**src/rtl/shot_ctrl.sv**
```systemverilog
`default_nettype none
// ============================================================================
// Module   : shot_ctrl
// Summary  : Single-projectile sequencer (IDLE -> FLY -> COOL -> IDLE).
//            Optional macro SHOT_BOUNCE_EN reflects the shot off the side walls
//            instead of terminating it.
// Revision : 1.0  initial release
// ============================================================================
module shot_ctrl #(
    parameter int X_MAX    = 31,
    parameter int Y_MAX    = 31,
    parameter int COOLDOWN = 4
) (
    input  logic       clk,
    input  logic       reset_n,
    input  logic       ena,
    input  logic       fire,
    input  logic [4:0] x_pos,
    input  logic [4:0] run,
    input  logic [4:0] rise,
    input  logic       dir,
    input  logic       hit,
    output logic       shot_active,
    output logic [4:0] shot_x,
    output logic [4:0] shot_y,
    output logic       shot_done,
    output logic       ready
);

    localparam int                 c_CNT_W    = (COOLDOWN > 1) ? $clog2(COOLDOWN) : 1;
    localparam logic [c_CNT_W-1:0] c_CNT_LAST = c_CNT_W'(COOLDOWN - 1);
    localparam logic [5:0]         c_X_MAX    = 6'(X_MAX);
    localparam logic [5:0]         c_Y_MAX    = 6'(Y_MAX);

    typedef enum logic [1:0] {
        S_IDLE = 2'd0,
        S_FLY  = 2'd1,
        S_COOL = 2'd2
    } state_t;

    state_t             r_state;
    logic [4:0]         r_run;
    logic [4:0]         r_rise;
    logic               r_dir;
    logic [c_CNT_W-1:0] r_cnt;

    logic [5:0] w_y_next;
    logic [5:0] w_x_sum;
    logic [4:0] w_x_step;
    logic       w_wall;
    logic       w_stop;

    // Next-move arithmetic is done one bit wider so edge overruns are visible.
    assign w_y_next = {1'b0, shot_y} + {1'b0, r_rise};
    assign w_x_sum  = {1'b0, shot_x} + {1'b0, r_run};
    assign w_wall   = r_dir ? (w_x_sum > c_X_MAX) : (r_run > shot_x);
    assign w_x_step = r_dir ? w_x_sum[4:0] : (shot_x - r_run);

`ifdef SHOT_BOUNCE_EN
    localparam logic [5:0] c_X_TWICE = 6'(2 * X_MAX);
    logic [4:0] w_x_bounce;
    assign w_x_bounce = r_dir ? 5'(c_X_TWICE - w_x_sum) : (r_run - shot_x);
    assign w_stop     = hit | (w_y_next > c_Y_MAX);
`else
    assign w_stop     = hit | (w_y_next > c_Y_MAX) | w_wall;
`endif

    always_ff @(posedge clk or negedge reset_n) begin
        if (!reset_n) begin
            r_state     <= S_IDLE;
            shot_x      <= 5'd0;
            shot_y      <= 5'd0;
            shot_active <= 1'b0;
            shot_done   <= 1'b0;
            ready       <= 1'b1;
            r_cnt       <= '0;
            r_run       <= 5'd0;
            r_rise      <= 5'd0;
            r_dir       <= 1'b0;
        end else begin
            shot_done <= 1'b0;
            if (ena) begin
                case (r_state)
                    S_IDLE: begin
                        if (fire) begin
                            r_state     <= S_FLY;
                            shot_active <= 1'b1;
                            ready       <= 1'b0;
                            shot_x      <= x_pos;
                            shot_y      <= 5'd0;
                            r_run       <= run;
                            r_rise      <= (rise == 5'd0) ? 5'd1 : rise;
                            r_dir       <= dir;
                        end
                    end
                    S_FLY: begin
                        if (w_stop) begin
                            r_state     <= S_COOL;
                            shot_active <= 1'b0;
                            shot_done   <= 1'b1;
                            r_cnt       <= '0;
                        end else begin
                            shot_y <= w_y_next[4:0];
`ifdef SHOT_BOUNCE_EN
                            if (w_wall) begin
                                shot_x <= w_x_bounce;
                                r_dir  <= ~r_dir;
                            end else begin
                                shot_x <= w_x_step;
                            end
`else
                            shot_x <= w_x_step;
`endif
                        end
                    end
                    S_COOL: begin
                        if (r_cnt == c_CNT_LAST) begin
                            r_state <= S_IDLE;
                            ready   <= 1'b1;
                            r_cnt   <= '0;
                        end else begin
                            r_cnt <= r_cnt + 1'b1;
                        end
                    end
                    default: begin
                        r_state     <= S_IDLE;
                        shot_active <= 1'b0;
                        ready       <= 1'b1;
                    end
                endcase
            end
        end
    end

endmodule
`default_nettype wire

```
**config.mk**
```make
export PLATFORM = asap7
export DESIGN_NAME = shot_ctrl
export DESIGN_NICKNAME = d
export VERILOG_FILES = /design/src/rtl/shot_ctrl.sv
export SDC_FILE = /design/constraint.sdc
export NUM_CORES = 1
export LEC_CHECK = 0
export BUFFER_PORTS_ARGS = -buffer_cell BUFx4_ASAP7_75t_R
export CAP_MARGIN = 15
export CORE_MARGIN = 3
export CORE_UTILIZATION = 57
export CORNER = BC
export DETAILED_ROUTE_END_ITERATION = 8
export PLACE_DENSITY_LB_ADDON = 0.05
export SLEW_MARGIN = 15
export SYNTH_ARGS = -nofsm -noshare
export SYNTH_HDL_FRONTEND = slang
export SYNTH_SLANG_ARGS = --single-unit
```
**constraint.sdc**
```tcl
# times in ps, capacitances in fF
create_clock -name clk -period 320 [get_ports clk]
set_clock_uncertainty 15 [all_clocks]
set_input_delay 16 -clock clk [delete_from_list [all_inputs] [get_ports clk]]
set_output_delay 16 -clock clk [all_outputs]
set_load 0.5 [all_outputs]
```
**asap7_excerpts/config.mk**
```make
# Excerpt of asap7/config.mk
# A value set with ?= is a default, which the design's own settings replace.
export DONT_USE_CELLS          = *x1p*_ASAP7* *xp*_ASAP7*
export DONT_USE_CELLS          += SDF* ICG*
export IO_PLACER_H             ?= M4
export IO_PLACER_V             ?= M5
export PLACE_DENSITY ?= 0.60
export MIN_ROUTING_LAYER       ?= M2
export MIN_CLK_ROUTING_LAYER   ?= M4
export MAX_ROUTING_LAYER       ?= M7
```
**asap7_excerpts/tech.lef**
```lef
# Excerpt of asap7/lef/asap7_tech_1x_201209.lef
LAYER M1
  TYPE ROUTING ;
  DIRECTION VERTICAL ;
  PITCH 0.036 ;
  WIDTH 0.018 ;
END M1
LAYER M2
  TYPE ROUTING ;
  DIRECTION HORIZONTAL ;
  WIDTH 0.018 ;
  PITCH 0.045 0.036 ;
END M2
LAYER M3
  TYPE ROUTING ;
  DIRECTION VERTICAL ;
  PITCH 0.036 ;
  WIDTH 0.018 ;
END M3
LAYER M4
  TYPE ROUTING ;
  DIRECTION HORIZONTAL ;
  PITCH 0.048 ;
  WIDTH 0.024 ;
END M4
LAYER M5
  TYPE ROUTING ;
  DIRECTION VERTICAL ;
  PITCH 0.048 ;
  WIDTH 0.024 ;
END M5
LAYER M6
  TYPE ROUTING ;
  DIRECTION HORIZONTAL ;
  PITCH 0.064 ;
  WIDTH 0.032 ;
END M6
LAYER M7
  TYPE ROUTING ;
  DIRECTION VERTICAL ;
  PITCH 0.064 ;
  WIDTH 0.032 ;
  TYPE ROUTING ;
  DIRECTION VERTICAL ;
END M7
# Excerpt of asap7/lef/asap7sc7p5t_28_R_1x_220121a.lef
SITE asap7sc7p5t
  CLASS CORE ;
  SIZE 0.054 BY 0.270 ;
END asap7sc7p5t
```
**asap7_excerpts/setRC.tcl**
```tcl
# Excerpt of asap7/setRC.tcl
# kohm/um and fF/um, for estimates until the routed wires are extracted.
set_layer_rc -layer M2 -resistance 4.62311E-02 -capacitance 1.84542E-01
set_layer_rc -layer M3 -resistance 3.63251E-02 -capacitance 1.53955E-01
set_layer_rc -layer M4 -resistance 2.03083E-02 -capacitance 1.89434E-01
set_layer_rc -layer M5 -resistance 1.93005E-02 -capacitance 1.71593E-01
set_layer_rc -layer M6 -resistance 1.18619E-02 -capacitance 1.76146E-01
set_layer_rc -layer M7 -resistance 1.25311E-02 -capacitance 1.47030E-01
set_wire_rc -signal -resistance 3.23151E-02 -capacitance 1.73323E-01
set_wire_rc -clock -resistance 5.13971E-02 -capacitance 1.44549E-01
```
**asap7_excerpts/cells.lib**
```liberty
/* Parts of the Liberty data used for synthesis and timing (excerpt, values as in the source).
   Cells: for some kinds of gate, the type with the most instances after synthesis (run 1). Some
   cells of the worst setup path after synthesis (run 1) are included. Some of that path's arcs have
   their delay table, with only the index points near the path's slews and loads. Of an arc's
   conditions, only those that set its delay on the path are kept. All files have the units and
   conditions of the first. Other cells, attributes and tables are omitted. */
/* asap7/lib/NLDM/asap7sc7p5t_AO_RVT_FF_nldm_211120.lib.gz */
library (asap7sc7p5t_AO_RVT_FF_nldm_211120) {
  delay_model : table_lookup;
  capacitive_load_unit (1,ff);
  leakage_power_unit : "1pW";
  time_unit : "1ps";
  voltage_unit : "1V";
  nom_temperature : 0;
  nom_voltage : 0.77;
  operating_conditions (PVT_0P77V_0C) {
    process : 1;
    temperature : 0;
    voltage : 0.77;
  }
  cell (AO21x1_ASAP7_75t_R) {
    area : 0.08748;
    leakage_power () {
      value : 82.0151;
    }
    pin (Y) {
      direction : output;
      function : "(A1 * A2) + (B)";
    }
    pin (A1) {
      direction : input;
      capacitance : 0.620008;
      rise_capacitance : 0.620008;
      fall_capacitance : 0.611597;
    }
    pin (A2) {
      direction : input;
      capacitance : 0.634173;
      rise_capacitance : 0.634173;
      fall_capacitance : 0.634001;
    }
    pin (B) {
      direction : input;
      capacitance : 0.634463;
      rise_capacitance : 0.626818;
      fall_capacitance : 0.634463;
    }
  }
}
/* asap7/lib/NLDM/asap7sc7p5t_INVBUF_RVT_FF_nldm_220122.lib.gz */
library (asap7sc7p5t_INVBUF_RVT_FF_nldm_211120) {
  lu_table_template (delay_template_7x7_x1) {
    variable_1 : input_net_transition;
    variable_2 : total_output_net_capacitance;
  }
  cell (INVx1_ASAP7_75t_R) {
    area : 0.04374;
    leakage_power () {
      value : 32.6162;
    }
    pin (Y) {
      direction : output;
      function : "!A";
      timing () {
        related_pin : "A";
        timing_sense : negative_unate;
        timing_type : combinational;
        cell_rise (delay_template_7x7_x1) {
          index_1 ("20, 40");
          index_2 ("2.88, 5.76");
          values ( \
            "16.0743, 23.6779", \
            "21.4407, 30.6086" \
          );
        }
      }
    }
    pin (A) {
      direction : input;
      capacitance : 0.683716;
      rise_capacitance : 0.683678;
      fall_capacitance : 0.683716;
    }
  }
}
/* asap7/lib/NLDM/asap7sc7p5t_OA_RVT_FF_nldm_211120.lib.gz */
library (asap7sc7p5t_OA_RVT_FF_nldm_211120) {
  lu_table_template (delay_template_7x7_x1) {
    variable_1 : input_net_transition;
    variable_2 : total_output_net_capacitance;
  }
  cell (OAI22x1_ASAP7_75t_R) {
    area : 0.1458;
    pin (Y) {
      direction : output;
      function : "(!A1 * !A2) + (!B1 * !B2)";
      timing () {
        related_pin : "B1";
        timing_sense : negative_unate;
        timing_type : combinational;
        when : "(A1 * A2 * !B2)";
        cell_rise (delay_template_7x7_x1) {
          index_1 ("5, 10, 20");
          index_2 ("0.72, 1.44");
          values ( \
            "9.0792, 10.9483", \
            "10.254, 12.1332", \
            "12.2839, 14.3653" \
          );
        }
      }
    }
    pin (A1) {
      direction : input;
      capacitance : 1.19764;
      rise_capacitance : 1.18129;
      fall_capacitance : 1.19764;
    }
    pin (A2) {
      direction : input;
      capacitance : 1.33519;
      rise_capacitance : 1.33519;
      fall_capacitance : 1.33423;
    }
    pin (B1) {
      direction : input;
      capacitance : 1.10439;
      rise_capacitance : 1.10301;
      fall_capacitance : 1.10439;
    }
    pin (B2) {
      direction : input;
      capacitance : 1.24926;
      rise_capacitance : 1.24926;
      fall_capacitance : 1.23281;
    }
  }
}
/* asap7/lib/NLDM/asap7sc7p5t_SIMPLE_RVT_FF_nldm_211120.lib.gz */
library (asap7sc7p5t_SIMPLE_RVT_FF_nldm_250407) {
  lu_table_template (delay_template_7x7) {
    variable_1 : input_net_transition;
    variable_2 : total_output_net_capacitance;
  }
  cell (AND3x1_ASAP7_75t_R) {
    area : 0.08748;
    pin (Y) {
      direction : output;
      function : "(A * B * C)";
      timing () {
        related_pin : "C";
        timing_sense : positive_unate;
        timing_type : combinational;
        cell_fall (delay_template_7x7) {
          index_1 ("5, 10");
          index_2 ("0.72, 1.44");
          values ( \
            "11.4215, 13.3751", \
            "13.1027, 15.0537" \
          );
        }
      }
    }
    pin (A) {
      direction : input;
      capacitance : 0.653322;
      rise_capacitance : 0.652422;
      fall_capacitance : 0.653322;
    }
    pin (B) {
      direction : input;
      capacitance : 0.612447;
      rise_capacitance : 0.612447;
      fall_capacitance : 0.601276;
    }
    pin (C) {
      direction : input;
      capacitance : 0.645417;
      rise_capacitance : 0.645417;
      fall_capacitance : 0.633478;
    }
  }
  cell (MAJx2_ASAP7_75t_R) {
    area : 0.13122;
    pin (Y) {
      direction : output;
      function : "(A * B) + (A * C) + (B * C)";
      timing () {
        related_pin : "C";
        timing_sense : positive_unate;
        timing_type : combinational;
        when : "(!A * B)";
        cell_fall (delay_template_7x7) {
          index_1 ("20, 40, 80");
          index_2 ("1.44, 2.88");
          values ( \
            "23.2751, 25.8125", \
            "27.2151, 29.8201", \
            "32.8908, 35.6421" \
          );
        }
      }
    }
    pin (A) {
      direction : input;
      capacitance : 0.660089;
      rise_capacitance : 0.660089;
      fall_capacitance : 0.659783;
    }
    pin (B) {
      direction : input;
      capacitance : 1.2507;
      rise_capacitance : 1.23965;
      fall_capacitance : 1.2507;
    }
    pin (C) {
      direction : input;
      capacitance : 1.07706;
      rise_capacitance : 1.07451;
      fall_capacitance : 1.07706;
    }
  }
  cell (OR3x1_ASAP7_75t_R) {
    area : 0.08748;
    pin (Y) {
      direction : output;
      function : "(A) + (B) + (C)";
      timing () {
        related_pin : "C";
        timing_sense : positive_unate;
        timing_type : combinational;
        cell_fall (delay_template_7x7) {
          index_1 ("5, 10");
          index_2 ("0.72, 1.44");
          values ( \
            "19.7481, 22.3152", \
            "20.6325, 23.1986" \
          );
        }
      }
    }
    pin (A) {
      direction : input;
      capacitance : 0.653695;
      rise_capacitance : 0.653695;
      fall_capacitance : 0.652467;
    }
    pin (B) {
      direction : input;
      capacitance : 0.613187;
      rise_capacitance : 0.60146;
      fall_capacitance : 0.613187;
    }
    pin (C) {
      direction : input;
      capacitance : 0.646268;
      rise_capacitance : 0.633163;
      fall_capacitance : 0.646268;
    }
  }
  cell (XNOR2x2_ASAP7_75t_R) {
    area : 0.16038;
    pin (Y) {
      direction : output;
      function : "(A * B) + (!A * !B)";
      timing () {
        related_pin : "B";
        timing_sense : positive_unate;
        timing_type : combinational;
        when : "A";
        cell_fall (delay_template_7x7) {
          index_1 ("5, 10");
          index_2 ("1.44, 2.88");
          values ( \
            "18.5556, 21.1323", \
            "19.6256, 22.1997" \
          );
        }
      }
    }
    pin (A) {
      direction : input;
      capacitance : 1.08224;
      rise_capacitance : 1.07583;
      fall_capacitance : 1.08224;
    }
    pin (B) {
      direction : input;
      capacitance : 1.01434;
      rise_capacitance : 1.01434;
      fall_capacitance : 0.918217;
    }
  }
}
/* asap7/lib/NLDM/asap7sc7p5t_SEQ_RVT_FF_nldm_220123.lib */
library (asap7sc7p5t_SEQ_RVT_FF_nldm_220123) {
  lu_table_template (delay_template_7x7) {
    variable_1 : input_net_transition;
    variable_2 : total_output_net_capacitance;
  }
  cell (DFFASRHQNx1_ASAP7_75t_R) {
    area : 0.37908;
    leakage_power () {
      value : 190.671;
    }
    pin (QN) {
      direction : output;
      function : "IQN";
      timing () {
        related_pin : "CLK";
        timing_sense : non_unate;
        timing_type : rising_edge;
        cell_fall (delay_template_7x7) {
          index_1 ("5, 10");
          index_2 ("2.88, 5.76");
          values ( \
            "46.7566, 56.3899", \
            "48.2945, 57.9249" \
          );
        }
      }
    }
    pin (CLK) {
      direction : input;
      capacitance : 0.503152;
      rise_capacitance : 0.503152;
      fall_capacitance : 0.502958;
    }
    pin (D) {
      direction : input;
      capacitance : 0.623429;
      rise_capacitance : 0.623429;
      fall_capacitance : 0.620511;
    }
    pin (RESETN) {
      direction : input;
      capacitance : 0.802909;
      rise_capacitance : 0.802909;
      fall_capacitance : 0.800303;
    }
    pin (SETN) {
      direction : input;
      capacitance : 1.16446;
      rise_capacitance : 1.16211;
      fall_capacitance : 1.16446;
    }
    ff (IQN,IQNN) {
      clear : "!SETN";
      clocked_on : "CLK";
      next_state : "!D";
      preset : "!RESETN";
    }
  }
}
```
## Cells and area after synthesis (run 1), for the excerpt's cell types

Instances and area:

| library cell | number | area of all instances (um^2) |
|---|---|---|
| DFFASRHQNx1 | 28 | 10.614 |
| AO21x1 | 24 | 2.100 |
| INVx1 | 23 | 1.006 |
| AND3x1 | 17 | 1.487 |
| XNOR2x2 | 6 | 0.962 |
| OR3x1 | 6 | 0.525 |
| MAJx2 | 3 | 0.394 |
| OAI22x1 | 2 | 0.292 |
| types not in the excerpt (30) | 103 | 11.577 |
| all cells | 212 | 28.956 |

## Worst setup path after synthesis (run 1), arc by arc

Ideal clock, no wire load.

| start of the path | value |
|---|---|
| path kind | register to register |
| launch clock arrival | 0.0 ps |

Arcs:

| library cell | timing arc | edges | input slew (ps) | load (fF) | arc delay (ps) | arrival at the output (ps) |
|---|---|---|---|---|---|---|
| DFFASRHQNx1 | CLK->QN | rise->fall | 0.0 | 4.38 | 50.2 | 50.2 |
| INVx1 | A->Y | fall->rise | 33.9 | 4.59 | 25.0 | 75.2 |
| FAx1 | A->CON | rise->fall | 33.9 | 2.18 | 22.8 | 98.0 |
| MAJx2 | C->Y | fall->fall | 33.0 | 0.65 | 24.4 | 122.4 |
| OR3x1 | C->Y | fall->fall | 7.0 | 0.44 | 19.1 | 141.5 |
| OA211x2 | C->Y | fall->fall | 7.3 | 0.92 | 26.8 | 168.3 |
| XNOR2x2 | B->Y | fall->fall | 9.9 | 1.74 | 20.1 | 188.5 |
| AND3x1 | C->Y | fall->fall | 9.5 | 1.10 | 14.0 | 202.4 |
| OAI22x1 | B1->Y | fall->rise | 8.1 | 0.62 | 9.6 | 212.0 |

| at the end point | value |
|---|---|
| arrival | 212.0 ps |
| data required time | 289.6 ps |
| slack | 77.6 ps |

==> summary.txt, run 1 <==
Status
  – Status: finished clean

Synthesis
  – Asr flop ratio synth: 1.00
  – Syn Area/Cell: 0.137 um2
  – Most used DFF post-synth: DFFASRHQNx1
  – Post-synthesis cell count: 212
  – FF+latch count, synth: 28
  – Ys Warns: 1
  – Synthesized area: 29.0 um2
  – Seq/Total Area, Yosys: 0.367
  – Cell variety after synth: 38

Power
  – Clk pwr share: 0.061
  – Comb pwr share: 0.633
  – Reg power frac: 0.305
  – Max VDD drop: ~5.5 mV
  – Net Sw Frac: 0.427
  – Net Sw Power: around 0.00046 W
  – Pwr Density: 28900 mW/mm2
  – Internal power: just over 0.0006 W
  – Leak: 19.5 nW

Timing
  – Measured slew at the worst slew-check pin: 93.7 ps
  – Setup TNS: 0 ps
  – Hold slack: ~1.6 ps
  – Crit share post-route: 0.823
  – Fmax: 3800 MHz
  – Final Slew Violations: 0
  – Tmin final: about 260 ps
  – Unrepaired setup endpoints after global routing: no
  – Worst slew margin: 0.707
  – Hold Fails Final Rpt: 0
  – # setup viols final: 0

Routing
  – Initial DRT Pass Iterations: 4
  – DRC violations left: 0
  – Drt first-iter violations: 66
  – Total wire length: around 690 um
  – Vias per inst: approximately 6.7
  – Detail Route Antenna Nets: 0
  – DR WL/cell: around 1.9 um
  – Via count: 2372

Global routing
  – Tot GR Track Use: 0.0473
  – Total congestion overflow: 0
  – Pin count of the biggest net entering global routing: 29
  – Vias in the first global route: between 2k and 2.5k
  – First-pass GRT wire length: 1100 um

Placed design
  – Placed cell count: approximately 310
  – I/O Buffers: 33
  – Post-DP HPWL: 508 um
  – RD Place Congestion: 0.541

Cells and area
  – Number of fill cells: 236
  – Inserted Diodes: 0
  – Layout Utilization: 0.780
  – Layout Cells excl Fill: 355
  – Area Growth Syn to Fin: 28.7%
  – Proportion of layout cells with a drive suffix above 1: 0.439
  – NumNets Final: 331

Worst setup path
  – CP max FO: 5
  – Crit. End Element: flip-flop
  – Cells on worst reg2reg path: 10
  – CP arrival: 273 ps
  – CP max stage cell: DFFASRHQNx1
  – Critical-path cell list: INVx2, NAND2x1, FAx1, INVx1, MAJx2, AO21x1, OA211x2, XNOR2x2, AND3x1, OAI22x1
  – CP Launch Type: flip-flop
  – CP peak stage delay: 60 ps
  – WS Path Type: flip-flop to flip-flop
  – Worst Path Required: 330 ps

Hold path
  – Hold path depth: 4
  – Worst min path class: input pin to flip-flop

Clock network
  – TritonCTS clock tree: done
  – H-tree levels: 1
  – Clock sinks: 28
  – CTS Root Cell: BUFx2
  – Worst skew pair latency: 39 ps
  – TritonCTS buffer count: 3
  – Setup Fix Bufs, Post-CTS: 0
  – Post_cts resized: 0
  – Hold buffer count at CTS: 33
  – Clock slew at reported path FFs: 34 ps
  – Clock Path Buffers: 2

Floorplanning
  – # IOs: 34
  – Initial Util: 0.606
  – Core ar.: about 48 um2
  – Row count: 25
  – Die Area: 172 um2
  – Die Ht: 13.1 um
  – Die W: roughly 13 um

Flow run
  – Max-cap violations: 0
## per-stage QoR
step | setup slack [ps] | instance area, um2 | power (W)
after floorplan | 77.6 | 30.1 | 0.000909
after global placement | 66.6 | 34.1 | 0.000996
after detailed placement | 65.5 | 34.1 | 0.00100
after CTS | 59.0 | 36.9 | 0.00108
after global routing | 49.8 | 37.3 | 0.00112
final | 56.8 | 37.3 | 0.00108
## layout make-up
class                   count  area [um2]  area share
multi-input cells         146        16.1       0.433
flip-flops and latches     28        10.6       0.285
inverters                  28        1.30      0.0348
clock buffers               4       0.394      0.0106
well taps                  50        1.46      0.0391
tie cells                  28        1.22      0.0329
repair buffers             71        6.14       0.165
## power by group through the flow
stage | sequential (W) | clock [W] | combinational [W]
after floorplan | 0.000287 | 0 | 0.000622
after global placement | 0.000332 | 0 | 0.000664
after detailed placement | 0.000333 | 0 | 0.000669
after CTS | 0.000328 | 0.0000674 | 0.000682
after global routing | 0.000337 | 0.0000706 | 0.000710
final | 0.000329 | 0.0000660 | 0.000683
## Yosys cell counts, types with 2 or more instances
library cell	instances	area, um2
AO32x1	3	0.350
AOI22x1	3	0.437
AO22x2	3	0.437
BUFx6f	3	0.437
AO221x1	2	0.292
OAI22x1	2	0.292
MAJx2	3	0.394
OR3x1	6	0.525
OA211x2	13	1.52
OA22x2	2	0.292
NAND2x1	8	0.700
OR2x2	4	0.350
DFFASRHQNx1	28	10.6
BUFx2	6	0.437
NOR2x1	12	1.05
AOI21x1	3	0.350
AO21x1	24	2.10
OAI21x1	5	0.583
OR4x1	2	0.204
XNOR2x2	6	0.962
AO221x2	2	0.321
OA21x2	7	0.714
INVx1	23	1.01
AND3x1	17	1.49
INVx2	5	0.292
AND2x2	5	0.437
FAx1	4	0.816
## kinds of logic (layout without fill, tap and decap cells)
kind of cell / Yosys count / after routing / synth area share
other cells: 1 / 28 / 0.00151
simple gates: 60 / 60 / 0.194
fa+ha+maj: 7 / 7 / 0.0418
flops: 28 / 28 / 0.367
compound gates: 72 / 72 / 0.282
buf+inv: 37 / 103 / 0.0750
xor+xnor: 7 / 7 / 0.0388
## flip-flops by register name (all words and copies together), names as in the netlist
register / count
r_cnt: 2
shot_x: 5
shot_y: 5
ready: 1
r_state: 2
r_dir: 1
shot_active: 1
shot_done: 1
r_run: 5
r_rise: 5
## final timing paths
check                          start   endpoint  slack, ps
min                         x_pos[2]  shot_x[2]          2
min in group asynchronous    reset_n  r_rise[4]         10
max reg2reg                 r_run[0]  shot_x[4]         57
max in group asynchronous    reset_n      ready        235
max                         r_run[0]  shot_x[4]         57
min reg2reg                shot_y[2]  shot_y[2]         32
## critical path: cells and delay by family (launching register included)
family                     cells  cell delay [ps]
DFF                            1               60
xor gates and xnor gates       1               21
adders and majority gates      2               47
AOI/OAI and AO/OA              3               50
and+or+nand+nor                2               28
buffers and inverters          2               27
## layout by cell type (no fill, tap or decap), types with 3 or more instances in the layout
cell type	instances
AOI21x1	3
INVx2	5
FAx1	4
AO22x2	3
OR3x1	6
BUFx2	41
AND3x1	17
INVx1	23
NOR2x1	12
XNOR2x2	6
TIEHIx1	28
MAJx2	3
AO21x1	24
OAI21x1	5
OR2x2	4
AO32x1	3
BUFx4	33
AOI22x1	3
AND2x2	5
NAND2x1	8
OA211x2	13
DFFASRHQNx1	28
OA21x2	7
## layer usage
metal  GRT usage  vias up  routed length [um]
M1             -      893                   -
M7             0        -                   0
M2        0.0991     1305                 239
M3        0.0918      150                 340
M6             0        0                   0
M5        0.0213        0                  43
M4        0.0175       24                  65
(Power assumes the default switching activity.)
==> inputs of run 2 (changes only) <==
--- a/config.mk
+++ b/config.mk
@@ -5,10 +5,11 @@
 export SDC_FILE = /design/constraint.sdc
 export NUM_CORES = 1
 export LEC_CHECK = 0
+export ABC_AREA = 1
 export BUFFER_PORTS_ARGS = -buffer_cell BUFx4_ASAP7_75t_R
 export CAP_MARGIN = 15
 export CORE_MARGIN = 3
-export CORE_UTILIZATION = 57
+export CORE_UTILIZATION = 52
 export CORNER = BC
 export DETAILED_ROUTE_END_ITERATION = 8
 export PLACE_DENSITY_LB_ADDON = 0.05
==> constraint.sdc (replaced) <==
# times in ps, capacitances in fF
create_clock -name clk -period 220 [get_ports clk]
set_clock_uncertainty 15 [all_clocks]
set_input_delay 11 -clock clk [delete_from_list [all_inputs] [get_ports clk]]
set_output_delay 11 -clock clk [all_outputs]
set_load 0.5 [all_outputs]
==> run 2 against run 1 <==
Against the previous run:
- the flow now finishes with violations (negative setup slack)
- power increased by 82%
- clock power increased by 14%
- via count increased by 7.5%
- maximum frequency increased by 14%
- hold slack got worse by 0.65 ps
- first-iteration DRC count decreased by 33%
- critical endpoint is now shot_x[2]
- largest cell class unchanged
- highest routed layer unchanged
==> summary.txt, run 2 <==
Worst setup path
  – Cells on worst reg2reg path: 10
  – Delay-heaviest family, CP: flip-flops
  – R2r startpoint: shot_x[0]
  – CP max FO: 3
  – WP buf/inv: 1
  – CP arrival: around 250 ps
  – Critical-path cell list: NOR2x2, BUFx3, FAx1, NOR2x1, AO21x1, XOR2x2, NOR2x1, AO21x1, NAND2x1, OAI21x1
  – CP Launch Type: flip-flop
  – CP Depth: 10
  – WS Path Type: flip-flop to flip-flop
  – CP max stage cell: DFFASRHQNx1
  – Worst Path Required: 244 ps
  – Worst Setup SP: shot_x[0]
  – CP peak stage delay: approximately 60 ps
  – Crit. End Element: flip-flop

Synthesis
  – Cell taking the most area after synthesis: DFFASRHQNx1
  – Most used DFF post-synth: DFFASRHQNx1
  – Cell variety after synth: 30
  – Most frequent cell after synthesis: NOR2x1
  – Ys Warns: 1
  – Synth top cells by count: 35 x NOR2x1, 30 x NAND2x1, 29 x INVx1
  – FF+latch count, synth: 28
  – Synthesized area: 31.0 um2
  – Top-area cell type share of the netlist area: 0.342
  – Seq/Total Area, Yosys: 0.342
  – Syn Area/Cell: between 0.1 and 0.15 um2
  – Asr flop ratio synth: 1.00
  – Synth top area cells: DFFASRHQNx1 34%, NOR2x1 9.9%, OAI21x1 9.0%
  – Post-synthesis cell count: 240

Global routing
  – Most Used Layer, Global Route: M3
  – Vias in the first global route: 2467
  – First-pass GRT wire length: 1120 um
  – M4 usage: 0.0189
  – M2 usage: 0.0874
  – Pin count of the biggest net entering global routing: 29
  – Tot GR Track Use: 0.0440
  – Global routing usage on M3: 0.0891
  – Total congestion overflow: 0

Timing
  – Hold slack: roughly 0.90 ps
  – Unrepaired setup endpoints after global routing: yes
  – Final Slew Violations: 0
  – Hold Fails Final Rpt: 0
  – Fmax: roughly 4300 MHz
  – Crit share post-route: 1.05
  – Worst slew margin: 0.686
  – # setup viols final: 12
  – Final worst slack: -10.5 ps
  – Tmin final: 231 ps
  – Measured slew at the worst slew-check pin: roughly 100 ps

Placed design
  – Post-DP HPWL: around 540 um
  – Pre-CTS setup slack: -5.99 ps
  – Placed cell areas: 41.3 um2
  – Placed cell count: 400
  – I/O Buffers: 33
  – RD Place Congestion: 0.557

Power
  – Reg power frac: 0.200
  – Comb pwr share: 0.762
  – Pwr Density: around 43000 mW/mm2
  – Internal power: 0.00110 W
  – Clk pwr share: 0.038
  – Max VDD drop: 9.76 mV
  – Leak: 25.8 nW
  – Net Sw Frac: 0.440
  – Net Sw Power: a little under 0.0009 W

Clock network
  – Clock sinks: 28
  – Clock Path Buffers: 2
  – CTS Root Cell: BUFx2
  – TritonCTS clock tree: done
  – Clock slew at reported path FFs: ~35 ps
  – H-tree levels: 1
  – Worst skew pair latency: 39 ps
  – TritonCTS buffer count: 3

Hold path
  – Hold Startpoint: rise[4]
  – Hold path depth: 5
  – Worst min path class: input pin to flip-flop

Cells and area
  – Number of fill cells: 268
  – Commonest cells after routing, fill and taps aside: 52 x BUFx3, 50 x BUFx2, 34 x NOR2x1
  – Layout Cells excl Fill: 456
  – Proportion of layout cells with a drive suffix above 1: 0.448
  – Layout Utilization: 0.819
  – NumNets Final: 429
  – Inserted Diodes: 0
  – Commonest non-fill, non-tap cell in the layout: BUFx3
  – Area Growth Syn to Fin: 47.7%
  – Post-route cell area: 45.8 um2

Routing
  – Detail Route Antenna Nets: 0
  – DR WL/cell: ~1.5 um
  – Vias per inst: 5.59
  – Routed wl M3: around 330 um
  – Drt first-iter violations: between 40 and 50
  – Total wire length: 674 um
  – M2 WL: around 230 um
  – Initial DRT Pass Iterations: 4
  – Via count: 2551
  – M4 WL: 74 um
  – DRC violations left: 0

Floorplanning
  – # IOs: 34
  – Die Area: 188 um2
  – Core ar.: ~56 um2
  – Row count: 27
  – Die Ht: 13.7 um
  – Initial Util: 0.555
  – Die W: 13.7 um

Flow run
  – Max-cap violations: 0

Status
  – Failing checks: negative setup slack
  – Status: complete, but fails checks
## run 2: final timing paths
path,endpoint,slack (ps)
max,shot_x[2],-11
min,r_rise[0],0.9
max reg2reg,shot_x[2],-11
min reg2reg,shot_active,33
max in group asynchronous,ready,135
min in group asynchronous,shot_x[2],2
## run 2: logic make-up (layout without fill, tap and decap cells)
| kind of cell | Yosys count | count (layout) | share of synthesized area |
|---|---|---|---|
| adder cells (fa/ha/maj) | 5 | 5 | 0.0306 |
| XOR/XNOR | 10 | 10 | 0.0532 |
| AND/OR/NAND/NOR | 90 | 90 | 0.272 |
| other | 1 | 28 | 0.00141 |
| flip-flops | 28 | 28 | 0.342 |
| buffers and inverters | 42 | 177 | 0.0795 |
| AO/OA/AOI/OAI | 64 | 64 | 0.221 |
## run 2: layout make-up
type                       count  area [um2]  share of cell area
multi-input combinational    169        18.2               0.397
tap                           54        1.57              0.0344
sequential                    28        10.6               0.232
timing repair buffer         138        12.2               0.267
inverter                      36        1.78              0.0388
tie                           28        1.22              0.0267
clock buffer                   3       0.219             0.00478
## run 2: tightest hold or removal path: stages
cell and delay, ps:
BUFx2 10, BUFx4 16, OR4x1 13, AO21x1 14, OAI21x1 5
## run 2: power by group through the flow
stage / sequential, W / combinational, W / clock [W]
after floorplan: 0.000438 / 0.000925 / 0
after global placement: 0.000404 / 0.00138 / 0
after detailed placement: 0.000406 / 0.00139 / 0
after CTS: 0.000400 / 0.00147 / 0.0000757
after global routing: 0.000400 / 0.00156 / 0.0000806
final: 0.000393 / 0.00149 / 0.0000751
## run 2: repair_timing
item,4_1_cts,5_1_grt
setup buffers,3,3
hold endpoints to repair,50,0
gates cloned,0,0
setup endpoints to repair,14,16
pin swaps,3,6
gates resized for setup,3,4
hold buffers,47,0
## run 2: through the flow
step / total power [W] / setup TNS [ps]
global route: 0.00204 / -155
floorplan: 0.00136 / -268
detailed placement: 0.00179 / -15.0
global placement: 0.00178 / -8.45
finish: 0.00196 / -60.3
CTS: 0.00194 / -46.2
## run 2: metal layers
metal  share of wire  vias up
M5             0.059        0
M2              0.34     1365
M7                 0        -
M6                 0        0
M1                 -     1038
M4              0.11       30
M3              0.48      118
==> inputs of run 3 (changes only) <==
--- a/config.mk
+++ b/config.mk
@@ -6,13 +6,14 @@
 export NUM_CORES = 1
 export LEC_CHECK = 0
 export ABC_AREA = 1
-export BUFFER_PORTS_ARGS = -buffer_cell BUFx4_ASAP7_75t_R
 export CAP_MARGIN = 15
 export CORE_MARGIN = 3
-export CORE_UTILIZATION = 52
+export CORE_UTILIZATION = 57
 export CORNER = BC
 export DETAILED_ROUTE_END_ITERATION = 8
+export DONT_BUFFER_PORTS = 1
 export PLACE_DENSITY_LB_ADDON = 0.05
+export REMOVE_ABC_BUFFERS = 1
 export SLEW_MARGIN = 15
 export SYNTH_ARGS = -nofsm -noshare
 export SYNTH_HDL_FRONTEND = slang
==> constraint.sdc (replaced) <==
# times in ps, capacitances in fF
create_clock -name clk -period 220 [get_ports clk]
set_clock_uncertainty 15 [all_clocks]
set_input_delay 11 -clock clk [delete_from_list [all_inputs] [get_ports clk]]
set_output_delay 11 -clock clk [all_outputs]
set_load 2 [all_outputs]
==> run 3 against run 2 <==
Against the previous run:
- the flow finishes with violations (negative hold slack, negative setup slack)
- sequential power hardly changed
- maximum frequency fell by 1.8%
- critical path depth did not move
- hold slack got worse by 2.3 ps
- power up 3.8%
- count of clock-buffer cells in the layout up 1
- global-route usage up 0.84 points
- wire length up 19%
- sequential share of layout area rose by 0.36 points
- largest cell class unchanged
==> summary.txt, run 3 (same netlist as run 2, synthesis figures left out) <==
Routing
  – DR WL/cell: 1.78 um
  – DRC violations left: 0
  – Initial DRT Pass Iterations: 3
  – Detail Route Antenna Nets: 0
  – Via count: roughly 2.7k
  – Total wire length: 805 um
  – Vias per inst: slightly below 6
  – Drt first-iter violations: 66

Clock network
  – Clock slew at reported path FFs: 37 ps
  – TritonCTS buffer count: 3
  – TritonCTS clock tree: done
  – H-tree levels: 1
  – Clock sinks: 28
  – Worst skew pair latency: 40 ps
  – CTS Root Cell: BUFx2
  – Clock Path Buffers: 2

Power
  – Net Sw Power: 0.000925 W
  – Pwr Density: between 40000 and 50000 mW/mm2
  – Clk pwr share: 0.049
  – Max VDD drop: 9.82 mV
  – Reg power frac: 0.193
  – Comb pwr share: 0.758
  – Leak: 25.3 nW
  – Internal power: 0.00111 W
  – Net Sw Frac: 0.454

Timing
  – Hold slack: -1.42 ps
  – # setup viols final: 15
  – Tmin final: 235 ps
  – Fmax: between 4000 and 5000 MHz
  – Crit share post-route: 1.07
  – Hold Fails Final Rpt: 2
  – Unrepaired setup endpoints after global routing: yes
  – Measured slew at the worst slew-check pin: 98.4 ps
  – Final Slew Violations: 0
  – Worst slew margin: 0.693
  – Final worst slack: -14.8 ps

Status
  – Status: complete, but fails checks
  – Failing checks: negative hold slack, negative setup slack

Global routing
  – Total congestion overflow: 0
  – Vias in the first global route: between 2k and 3k
  – Tot GR Track Use: 0.0524
  – First-pass GRT wire length: 1220 um
  – Pin count of the biggest net entering global routing: 29

Floorplanning
  – Die Area: 179 um2
  – Die Ht: 13.4 um
  – Initial Util: 0.601
  – # IOs: 34
  – Die W: 13.4 um
  – Row count: 26
  – Core ar.: slightly above 50 um2

Cells and area
  – Commonest cells after routing, fill and taps aside: 73 x BUFx2, 58 x BUFx3, 34 x NOR2x1
  – Proportion of layout cells with a drive suffix above 1: 0.449
  – Commonest non-fill, non-tap cell in the layout: BUFx2
  – Layout Cells excl Fill: approximately 450
  – Area Growth Syn to Fin: 45.5%
  – NumNets Final: roughly 430
  – Inserted Diodes: 0
  – Layout Utilization: 0.875

Placed design
  – Placed cell count: 369
  – RD Place Congestion: between 0.5 and 0.6
  – I/O Buffers: 0
  – Pre-CTS setup slack: -4.61 ps
  – Post-DP HPWL: about 540 um

Flow run
  – Max-cap violations: 0

Worst setup path
  – Worst Setup SP: shot_x[0]
  – CP Launch Type: flip-flop
  – Crit. End Element: flip-flop
  – Worst Path Required: 247 ps
  – R2R setup slack: -15 ps
  – CP max FO: 3
  – CP arrival: about 260 ps
  – WS Path Type: flip-flop to flip-flop
  – Cells on worst reg2reg path: 10
  – R2r startpoint: shot_x[0]

Hold path
  – Worst min path class: input pin to async pin
-- run 3: cell count changes in the layout (fill, tap and decap cells not counted) --
| cell | before | now |
|---|---|---|
| BUFx8 | 0 | 1 |
| NAND2x2 | 8 | 9 |
| BUFx3 | 52 | 58 |
| BUFx2 | 50 | 73 |
| BUFx4 | 33 | 0 |
| NAND2x1 | 26 | 25 |
| BUFx6f | 6 | 8 |
-- run 3: worst paths after layout --
check                               to
max                          shot_x[2]
min                          shot_y[4]
max reg2reg                  shot_x[2]
min reg2reg                shot_active
max in group asynchronous        ready
min in group clk              r_run[0]
-- run 3: cell type report --
| class | instances | area [um2] |
|---|---|---|
| sequential | 28 | 10.6 |
| multi-input combinational | 169 | 18.2 |
| timing repair buffer | 136 | 11.3 |
| tie | 28 | 1.22 |
| tap | 52 | 1.52 |
| inverter | 36 | 1.78 |
| clock buffer | 4 | 0.394 |
| fill | 220 | 6.46 |
-- run 3: power by group through the flow --
stage               combinational [W]  sequential (W)   clock, W
floorplan                    0.000904        0.000450          0
finish                        0.00154        0.000393  0.0000998
global route                  0.00160        0.000399   0.000104
CTS                           0.00150        0.000392  0.0000993
detailed placement            0.00135        0.000398          0
global placement              0.00134        0.000394          0
-- run 3: per-stage QoR --
step                      TNS, ps  hold slack, ps  cell area, um2  power (W)
after floorplan              -398           -29.8            31.5    0.00135
after global placement      -24.9           -19.9            38.1    0.00173
after detailed placement    -39.1           -19.9            38.1    0.00175
after CTS                   -62.8            1.03            44.7    0.00199
after global routing         -223            1.21            45.1    0.00210
final                        -130           -1.42            45.1    0.00204
-- run 3: worst max-delay path, stage by stage (launching register included) --
cell	delay, ps
DFFASRHQNx1	62
NOR2x2	15
BUFx3	16
FAx1	22
NOR2x1	12
AO21x1	19
XOR2x2	25
NOR2x1	7
AO21x1	19
NAND2x1	12
OAI21x1	9
-- run 3: layer usage --
layer / vias up / wire length, um / part of all wire / GRT usage
M1: 1033 / - / - / -
M2: 1415 / 232 / 0.29 / 0.0985
M3: 183 / 436 / 0.54 / 0.115
M4: 30 / 101 / 0.13 / 0.0199
M5: 0 / 35 / 0.043 / 0.0190
M6: 0 / 0 / 0 / 0
M7: - / 0 / 0 / 0
-- run 3: timing repair --
item                                    4_1_cts  5_1_grt
pin swaps                                     7        8
gates resized for setup                      13        1
endpoints found under the setup margin       15       16
setup buffers                                 5        4
hold buffers                                 70        0
endpoints found under the hold margin        51        0
gates cloned                                  1        0
